[src/rtl/fpu_mul_pkg.sv]
// Shared types and constants for the FPU_MUL datapath.
package fpu_mul_pkg;

    localparam int MANT_W = 48;
    localparam int EXP_W  = 10;
    localparam int LOPD_W = 5;

    localparam int          EXP_BIAS = 127;
    localparam int          EXP_MAX  = 255;
    localparam logic [31:0] QNAN     = 32'h7FC0_0000;

    typedef enum logic [1:0] {
        FP_NORMAL = 2'b00,
        FP_ZERO   = 2'b01,
        FP_INF    = 2'b10,
        FP_NAN    = 2'b11
    } fp_special_e;

    // Everything stage 2 needs to finish normalising and rounding one beat
    typedef struct packed {
        logic                     sign;
        logic signed [EXP_W-1:0]  exp;
        fp_special_e              special;
        logic [MANT_W-1:0]        mant;
        logic [LOPD_W-1:0]        lz;
        logic                     zf;
    } stage1_t;

endpackage

[src/rtl/mul_norm_round_pipe_lopd.sv]
// 24-bit leading-one detector: reports the leading-zero count and an all-zero flag.
module MUL_LOPD_24bit
    import fpu_mul_pkg::*;
(
    input  logic [23:0]       i_data,
    output logic [LOPD_W-1:0] o_lz,
    output logic              o_zf
);

    // Scan upwards so the highest set bit writes last and wins
    always_comb begin
        o_lz = '0;
        o_zf = (i_data == 24'h0);
        for (int i = 0; i < 24; i++) begin
            if (i_data[i]) begin
                o_lz = LOPD_W'(23 - i);
            end
        end
    end

endmodule

[src/rtl/mul_norm_round_pipe.sv]
// Two-stage normalise and round-to-nearest-even stage behind the 24x24 mantissa multiplier.
module mul_norm_round_pipe
    import fpu_mul_pkg::*;
#(
    parameter int SIZE_MANT = MANT_W,
    parameter int SIZE_EXP  = EXP_W,
    parameter int SIZE_LOPD = LOPD_W
) (
    input  logic                 i_clk,
    input  logic                 i_rst_n,
    input  logic                 i_valid,
    output logic                 o_ready,
    input  logic                 i_sign,
    input  logic [SIZE_EXP-1:0]  i_exp,
    input  logic [SIZE_MANT-1:0] i_mant,
    input  logic [1:0]           i_special,
    output logic                 o_valid,
    input  logic                 i_ready,
    output logic [31:0]          o_result,
    output logic                 o_overflow,
    output logic                 o_underflow
);

    localparam int EW2 = SIZE_EXP + 2;
    localparam logic signed [EW2-1:0] EXP_SAT  = EW2'(EXP_MAX);
    localparam logic signed [EW2-1:0] EXP_ZERO = '0;

    logic                 v1_q;
    logic                 v2_q;
    logic                 en_1;
    logic                 en_2;
    stage1_t              s1_d;
    stage1_t              s1_q;
    logic [SIZE_LOPD-1:0] lopd_lz;
    logic                 lopd_zf;

    logic [SIZE_MANT-1:0] shifted;
    logic [22:0]          mant_m;
    logic                 guard;
    logic                 sticky;
    logic                 round_up;
    logic [23:0]          mant_sum;
    logic [22:0]          mant_final;
    logic signed [EW2-1:0] exp_norm;
    logic signed [EW2-1:0] exp_final;
    logic [31:0]          result_d;
    logic                 ovf_d;
    logic                 unf_d;

    // A stage may load when it is empty or its contents move on this cycle
    assign en_2    = ~v2_q | i_ready;
    assign en_1    = ~v1_q | en_2;
    assign o_ready = en_1;
    assign o_valid = v2_q;

    MUL_LOPD_24bit u_lopd (
        .i_data (i_mant[SIZE_MANT-1 -: 24]),
        .o_lz   (lopd_lz),
        .o_zf   (lopd_zf)
    );

    // Gather the incoming beat together with its leading-zero count
    always_comb begin
        s1_d         = '0;
        s1_d.sign    = i_sign;
        s1_d.exp     = i_exp;
        s1_d.special = fp_special_e'(i_special);
        s1_d.mant    = i_mant;
        s1_d.lz      = lopd_lz;
        s1_d.zf      = lopd_zf;
    end

    // Stage 1 register: hold while stalled, capture only real beats
    always_ff @(posedge i_clk or negedge i_rst_n) begin
        if (!i_rst_n) begin
            v1_q <= 1'b0;
            s1_q <= '0;
        end else if (en_1) begin
            v1_q <= i_valid;
            if (i_valid) begin
                s1_q <= s1_d;
            end
        end
    end

    // Normalise, round to nearest even, then pick the result by priority
    always_comb begin
        shifted    = s1_q.mant << s1_q.lz;
        mant_m     = shifted[SIZE_MANT-2 -: 23];
        guard      = shifted[SIZE_MANT-25];
        sticky     = |shifted[SIZE_MANT-26:0];
        round_up   = guard & (sticky | mant_m[0]);
        mant_sum   = {1'b0, mant_m} + {23'b0, round_up};
        exp_norm   = EW2'($signed(s1_q.exp)) + EW2'(1) - EW2'(s1_q.lz);
        exp_final  = exp_norm;
        mant_final = mant_sum[22:0];
        if (mant_sum[23]) begin
            exp_final  = exp_norm + EW2'(1);
            mant_final = 23'h0;
        end

        result_d = {s1_q.sign, exp_final[7:0], mant_final};
        ovf_d    = 1'b0;
        unf_d    = 1'b0;
        if (s1_q.special == FP_NAN) begin
            result_d = QNAN;
        end else if (s1_q.special == FP_INF) begin
            result_d = {s1_q.sign, 8'hFF, 23'h0};
        end else if (s1_q.special == FP_ZERO || s1_q.zf) begin
            result_d = {s1_q.sign, 31'h0};
        end else if (exp_final >= EXP_SAT) begin
            result_d = {s1_q.sign, 8'hFF, 23'h0};
            ovf_d    = 1'b1;
        end else if (exp_final <= EXP_ZERO) begin
            result_d = {s1_q.sign, 31'h0};
            unf_d    = 1'b1;
        end
    end

    // Stage 2 register drives the outputs; result stays frozen while stalled
    always_ff @(posedge i_clk or negedge i_rst_n) begin
        if (!i_rst_n) begin
            v2_q        <= 1'b0;
            o_result    <= 32'h0;
            o_overflow  <= 1'b0;
            o_underflow <= 1'b0;
        end else if (en_2) begin
            v2_q <= v1_q;
            if (v1_q) begin
                o_result    <= result_d;
                o_overflow  <= ovf_d;
                o_underflow <= unf_d;
            end
        end
    end

endmodule

[config.mk]
export PLATFORM = asap7
export DESIGN_NAME = mul_norm_round_pipe
export DESIGN_NICKNAME = d
export VERILOG_FILES = /design/src/rtl/fpu_mul_pkg.sv /design/src/rtl/mul_norm_round_pipe_lopd.sv /design/src/rtl/mul_norm_round_pipe.sv
export SDC_FILE = /design/constraint.sdc
export NUM_CORES = 1
export LEC_CHECK = 0
export BUFFER_PORTS_ARGS = -buffer_cell BUFx4_ASAP7_75t_R
export CAP_MARGIN = 5
export CORE_AREA = 1 1 13.5 22.9
export CORNER = BC
export DETAILED_ROUTE_END_ITERATION = 7
export DIE_AREA = 0 0 14.5 23.9
export HOLD_SLACK_MARGIN = 5.0
export PLACE_DENSITY_LB_ADDON = 0.08
export SYNTH_ARGS = -nofsm -noshare
export SYNTH_HDL_FRONTEND = slang
export SYNTH_SLANG_ARGS = --single-unit
[constraint.sdc]
# times in ps, capacitances in fF
create_clock -name i_clk -period 1045 [get_ports i_clk]
set_input_delay 156.75 -clock i_clk [delete_from_list [all_inputs] [get_ports i_clk]]
set_output_delay 156.75 -clock i_clk [all_outputs]
set_load 1 [all_outputs]
* Word-level counts from Yosys, hierarchy flattened
Index checks and enable logic that the tools add are counted.
** Cells by class
- Add/subtract/negate cells :: 4
- Order comparisons :: 2
- Equality and inequality tests :: 3
- Shift-type cells :: 1
- Mux-type cells :: 40
- Bitwise operators :: 6
- Reduce and logical (&&, ||, !) cells :: 5
** Operators by type and width (number)
- 31-bit two-way mux :: 4
- 5-bit two-way mux :: 24
- 48-bit by 5-bit left shift with 47-bit output :: 1
- 32-bit two-way mux :: 1
- 23-bit by 1-bit adder with 24-bit output :: 1
- 24-bit zero test :: 1
- 23-bit two-way mux :: 1
- 23-bit OR reduction :: 1
- 12-bit by 2-bit adder with 12-bit output, second input constant :: 1
- 12-bit by 9-bit greater-or-equal comparator with 1-bit output, second input constant :: 1
- 12-bit by 1-bit <= comparator with 1-bit output, second input constant :: 1
- 12-bit two-way mux :: 1
- 11-bit by 6-bit subtractor with 12-bit output :: 1
- 10-bit by 2-bit adder with 11-bit output, second input constant :: 1
- 1-bit two-way mux :: 9
- 2-bit == test, second input constant :: 2
- 2-bit AND reduction :: 2
- 1-bit bitwise OR :: 3
- 2-bit by 1-bit == test with 1-bit output, second input constant :: 1
- 1-bit NOT :: 2
- 1-bit bitwise AND :: 1
- 1-bit logical OR :: 1
** Word-level totals
- Bits in registers :: 103
- Input bits :: 65
- Output and inout bits :: 36
- Word-level logic and storage cells :: 72

* Longest topological paths before layout
- Word-level depth :: 24
- Mapped depth :: 21
- Mapped depth without buffers :: 16

* Hierarchy
From an unflattened synthesis, not the netlist that was laid out.
** Second synthesis, totals
- Cell total of the unflattened synthesis :: 1146
- Area total of the unflattened synthesis :: 145.319 um^2
** By module, submodules not included
- mul_norm_round_pipe :: times used 1, cells an instance 1090, area each 140.376 um^2, sequential area each 38.666 um^2
- MUL_LOPD_24bit :: times used 1, cells an instance 56, area each 4.943 um^2, sequential area each 0.000 um^2

* Worst setup path after synthesis
OpenSTA, ideal clock, no wires.
- Path type :: register -> register
- Start :: register s1_q[2] (netlist bit)
- End :: register o_result[13]
- Setup time :: 5.8 ps
- Arrival time :: 529.9 ps
- Required time :: 1039.2 ps
- Path slack :: 509.4 ps
- Cell stages (with the launch flop) :: 20
- Buffers on the path :: 5
- Period minus slack after synthesis :: 535.6 ps
- Cell sequence :: DFFASRHQNx1 BUFx6f BUFx3 BUFx2 BUFx2 XOR2x2 AND3x1 FAx1 FAx1 AND3x1 AND2x2 AND3x1 INVx1 OR5x1 OA21x2 OR5x1 OA21x2 AND2x4 BUFx6f AO32x1
** On the way
- Word-level cells in the longest chain between the ends :: 12
- Elaborated cells between the ends (all ways) :: 16
- Classes of those cells :: 3 x add/sub; 2 x order compare; 1 x shift; 7 x mux; 2 x bitwise; 1 x reduce/logical
** RTL lines
- from (decl) :: RTL line mul_norm_round_pipe.sv:33 : stage1_t s1_q;
- from (signal assigned) :: RTL line mul_norm_round_pipe.sv:77 : s1_q <= '0;
- from (signal assigned) :: RTL line mul_norm_round_pipe.sv:81 : s1_q <= s1_d;
- 48-bit by 5-bit left shift with 47-bit output :: RTL line mul_norm_round_pipe.sv:88 : shifted = s1_q.mant << s1_q.lz;
- 23-bit OR reduction :: RTL line mul_norm_round_pipe.sv:91 : sticky = |shifted[SIZE_MANT-26:0];
- 1-bit bitwise OR :: RTL line mul_norm_round_pipe.sv:92 : round_up = guard & (sticky | mant_m[0]);
- 1-bit bitwise AND :: RTL line mul_norm_round_pipe.sv:92
- 23-bit by 1-bit adder with 24-bit output :: RTL line mul_norm_round_pipe.sv:93 : mant_sum = {1'b0, mant_m} + {23'b0, round_up};
- 12-bit two-way mux :: RTL line mul_norm_round_pipe.sv:97 : if (mant_sum[23]) begin
- 12-bit by 1-bit <= comparator with 1-bit output :: RTL line mul_norm_round_pipe.sv:114 : end else if (exp_final <= EXP_ZERO) begin
- 31-bit two-way mux :: RTL line mul_norm_round_pipe.sv:114
- 31-bit two-way mux * :: RTL line mul_norm_round_pipe.sv:111 : end else if (exp_final >= EXP_SAT) begin
- 31-bit two-way mux * :: RTL line mul_norm_round_pipe.sv:109 : end else if (s1_q.special == FP_ZERO || s1_q.zf) begin
- 31-bit two-way mux * :: RTL line mul_norm_round_pipe.sv:107 : end else if (s1_q.special == FP_INF) begin
- 32-bit two-way mux * :: RTL line mul_norm_round_pipe.sv:105 : if (s1_q.special == FP_NAN) begin
- to (signal assigned) :: RTL line mul_norm_round_pipe.sv:130 : o_result <= result_d;
- to (decl) :: RTL line mul_norm_round_pipe.sv:19 : output logic [31:0] o_result,
Every way passes the cells marked *; elsewhere a longest branch is shown, timed or not.
A chain may end at the register's enable or synchronous reset.

* Final worst setup path
- Start :: register s1_q[4] (netlist bit)
- End :: register o_result[5]
The elaborated chain is that of the path after synthesis.

==> out/metrics.csv <==
metric;value;unit
status;finished clean;
final wirelength;3390;microns
Worst Tran Pin Value;230;ps
M2 WL;1150;microns
Peak VDD IR;1.19;mV
FF-to-FF End;o_result[5];
Yosys top cell by area;DFFASRHQNx1;
Crit-path slowest cell;DFFASRHQNx1;
worst hold path type;flip-flop to flip-flop;
sw power;0.000268;W
relative slew slack;28.1;%
setup slack after placement;400;ps
flop-to-flop setup slack;381;ps
row cnt;80;
DRC;0;
sw frac;40.0;%
Top FF cell, synth;DFFASRHQNx1;
Slew Limit Fails;0;
synthesized flop and latch total;102;
PortBufs;100;
clock buffer depth;2;
Post-CTS Setup Inserts;0;
Syn Area/Cell;0.124;sq um
first-pass detailed-route iteration total;4;
RR Startpoint;s1_q[4];
wire length of the first global-routing pass;5290;microns
Placed Area;160;sq um
CTS sink count;102;
clock share of power;17.2;%
Die ar.;347;sq um
WP depth;13;
M4 wire len;227;microns
Sum Neg Setup Slack;0;ps
Worst setup EP type;flip-flop;
grt total ovfl;0;
Final Hold Fails;0;
Critical path origin;s1_q[4];
share of post-route cells with drive strength above 1;30.0;%
Cells after Synth;1184;
placer congestion estimate;0.655;
delay of the slowest cell on the worst path;124;ps
Clock Latency Late Sink;46;ps
worst-case reg-to-reg path depth;13;
Cell Area, Synth;147;sq um
DR vias/cell;7.80;
I/O pins;101;
Post-Layout Cell Count;1489;
post-synth top area share;26.4;%
Synth area leaders;DFFASRHQNx1, OA211x2, AO21x1;
register area share after synthesis;26.4;%
Static Leak;89.9;nW
Worst Clk Skew;5.42;ps
cell family with most CP delay;simple AND/OR/NAND/NOR gates;
fin worst setup slack;381;ps
Yosys warnings;1;
Post-CTS Resized;0;
synth unique cells;43;
CP Max Fanout;37;
fillcell total;1518;
Hold Slack;38.5;ps
Worst setup SP type;flip-flop;
H-tree Lvls;3;
Comb power frac;58.7;%
WP buf/inv;1;
top post-synthesis cells by count;INVx1, AO21x1, DFFASRHQNx1;
crit-path cells;INVx1, OA211x2, OR3x1, AO32x1, OR3x1, AND4x1, NAND3x1, NOR3x1, AND2x2, XNOR2x2, AO32x1, NOR2x1, AO32x1;
largest net degree at the start of global routing;126;
post-layout minimum cycle time;664;ps
CTS buffer count;9;
fin area;163;sq um
period utilization;63.5;%
PwrDens;4100;nW/um^2
via count;11600;
antenna-violating nets left;0;
CTS Root Cell;BUFx8;
Critical Path Most Common Cell;AO32x1;
vias in the first global route;10400;
CP Data Required Time;1073;ps
Seq pwr share;24.1;%
gr usage total;11.9;%
max frequency;1510;MHz
WL/cell;2.28;microns
WS Path Type;flip-flop to flip-flop;
diode count;0;
Worst EP arrival;692;ps
M3 wire len;1870;microns
CTS tree;built;
RSZ-0062 raised after global routing;false;
hpwl dp;2750;microns
clk slew on worst S/H paths;14;ps
P&R area growth vs syn;11.0;%
critical path capture point;o_result[5];
Internal;0.000401;W
Die W;14.5;microns
Detailed Route Iter0 Violations;304;
Final Setup Violations;0;
nets@finish;1393;
CTS Hold Bufs;0;
max_cap viols;0;
Die Y;23.9;microns
most common cell in the netlist;INVx1;
Core Area;269;sq um
# placed instances;1473;
Starting Density;54.4;%
Synth async-reset ratio;100;%
## state kept, by name (all words and copies together) (netlist names)
name and cells:
o_overflow 1, o_result 32, o_underflow 1, o_valid 1, s1_q 66, v1_q 1
## layer usage
metal  vias up  track usage, %  share of wire (%)
M3         589            27.4                 55
M1        4490               -                  -
M5           0            4.31                4.2
M6           0               0                  0
M7           -               0                  0
M2        6447            23.7                 34
M4          89            2.23                6.7
## worst reg2reg max path, stage delays in order (launching register included)
cell	delay [ps]
DFFASRHQNx1	124
INVx1	120
OA211x2	82
OR3x1	30
AO32x1	28
OR3x1	22
AND4x1	21
NAND3x1	27
NOR3x1	43
AND2x2	33
XNOR2x2	18
AO32x1	27
NOR2x1	38
AO32x1	33
## cell type report
type                       count  area, sq um  area share [%]
tie                          102         4.46            2.74
timing repair buffer         108         11.0            6.73
sequential                   102         38.7            23.7
clock inverter                 1       0.0875          0.0537
multi-input combinational    877         96.0            58.9
clock buffer                  15         2.60            1.59
tap                          160         4.67            2.87
inverter                     124         5.42            3.33
## power groups by stage
stage	clock (W)	combinational [W]	sequential, W
CTS	0.000116	0.000390	0.000162
global route	0.000120	0.000407	0.000163
detailed placement	0	0.000390	0.000164
global placement	0	0.000388	0.000164
floorplan	0	0.000330	0.000162
finish	0.000115	0.000392	0.000161
## worst min path at each step
| stage | startpoint | slack (ps) | to | cells after the start |
|---|---|---|---|---|
| after floorplan | s1_q[0] | 37 | s1_q[0] | 1 |
| after global placement | o_result[25] | 38 | o_result[25] | 1 |
| after detailed placement | o_result[30] | 38 | o_result[30] | 1 |
| after CTS | o_result[30] | 39 | o_result[30] | 1 |
| after global routing | o_result[27] | 39 | o_result[27] | 1 |
| final | o_result[30] | 38 | o_result[30] | 1 |
## cell usage in the layout (no fill, tap or decap), types with 18 or more instances in the layout
master | Yosys | routed
TIEHIx1 | 1 | 102
OAI21x1 | 25 | 25
AO21x1 | 105 | 105
OA21x2 | 55 | 55
AO32x1 | 25 | 25
AO22x1 | 37 | 37
NOR2x1 | 41 | 41
OR4x1 | 19 | 19
XNOR2x2 | 40 | 40
AOI22x1 | 18 | 18
AND3x1 | 88 | 88
DFFASRHQNx1 | 102 | 102
AND2x2 | 49 | 49
OR3x1 | 56 | 56
INVx1 | 124 | 124
BUFx4 | 0 | 100
NAND2x1 | 87 | 87
OA211x2 | 84 | 84
## through the flow
stage / power (W) / utilization (%)
2_1_floorplan: 0.000492 / -
3_3_place_gp: 0.000552 / 59.4
3_5_place_dp: 0.000554 / 59.4
4_1_cts: 0.000667 / 60.4
5_1_grt: 0.000690 / 60.4
6_report: 0.000668 / 60.4
## cell families (layout without fill, tap and decap cells)
kind of cell | count (synthesis) | in the layout | synth area share [%]
xor+xnor | 48 | 48 | 5.25
compound gates | 419 | 419 | 33.9
fa+ha+maj | 5 | 5 | 0.646
buf+inv | 204 | 248 | 8.16
flops | 102 | 102 | 26.4
simple gates | 405 | 405 | 25.7
other cells | 1 | 102 | 0.0298
Power figures use the tool's default switching activity.
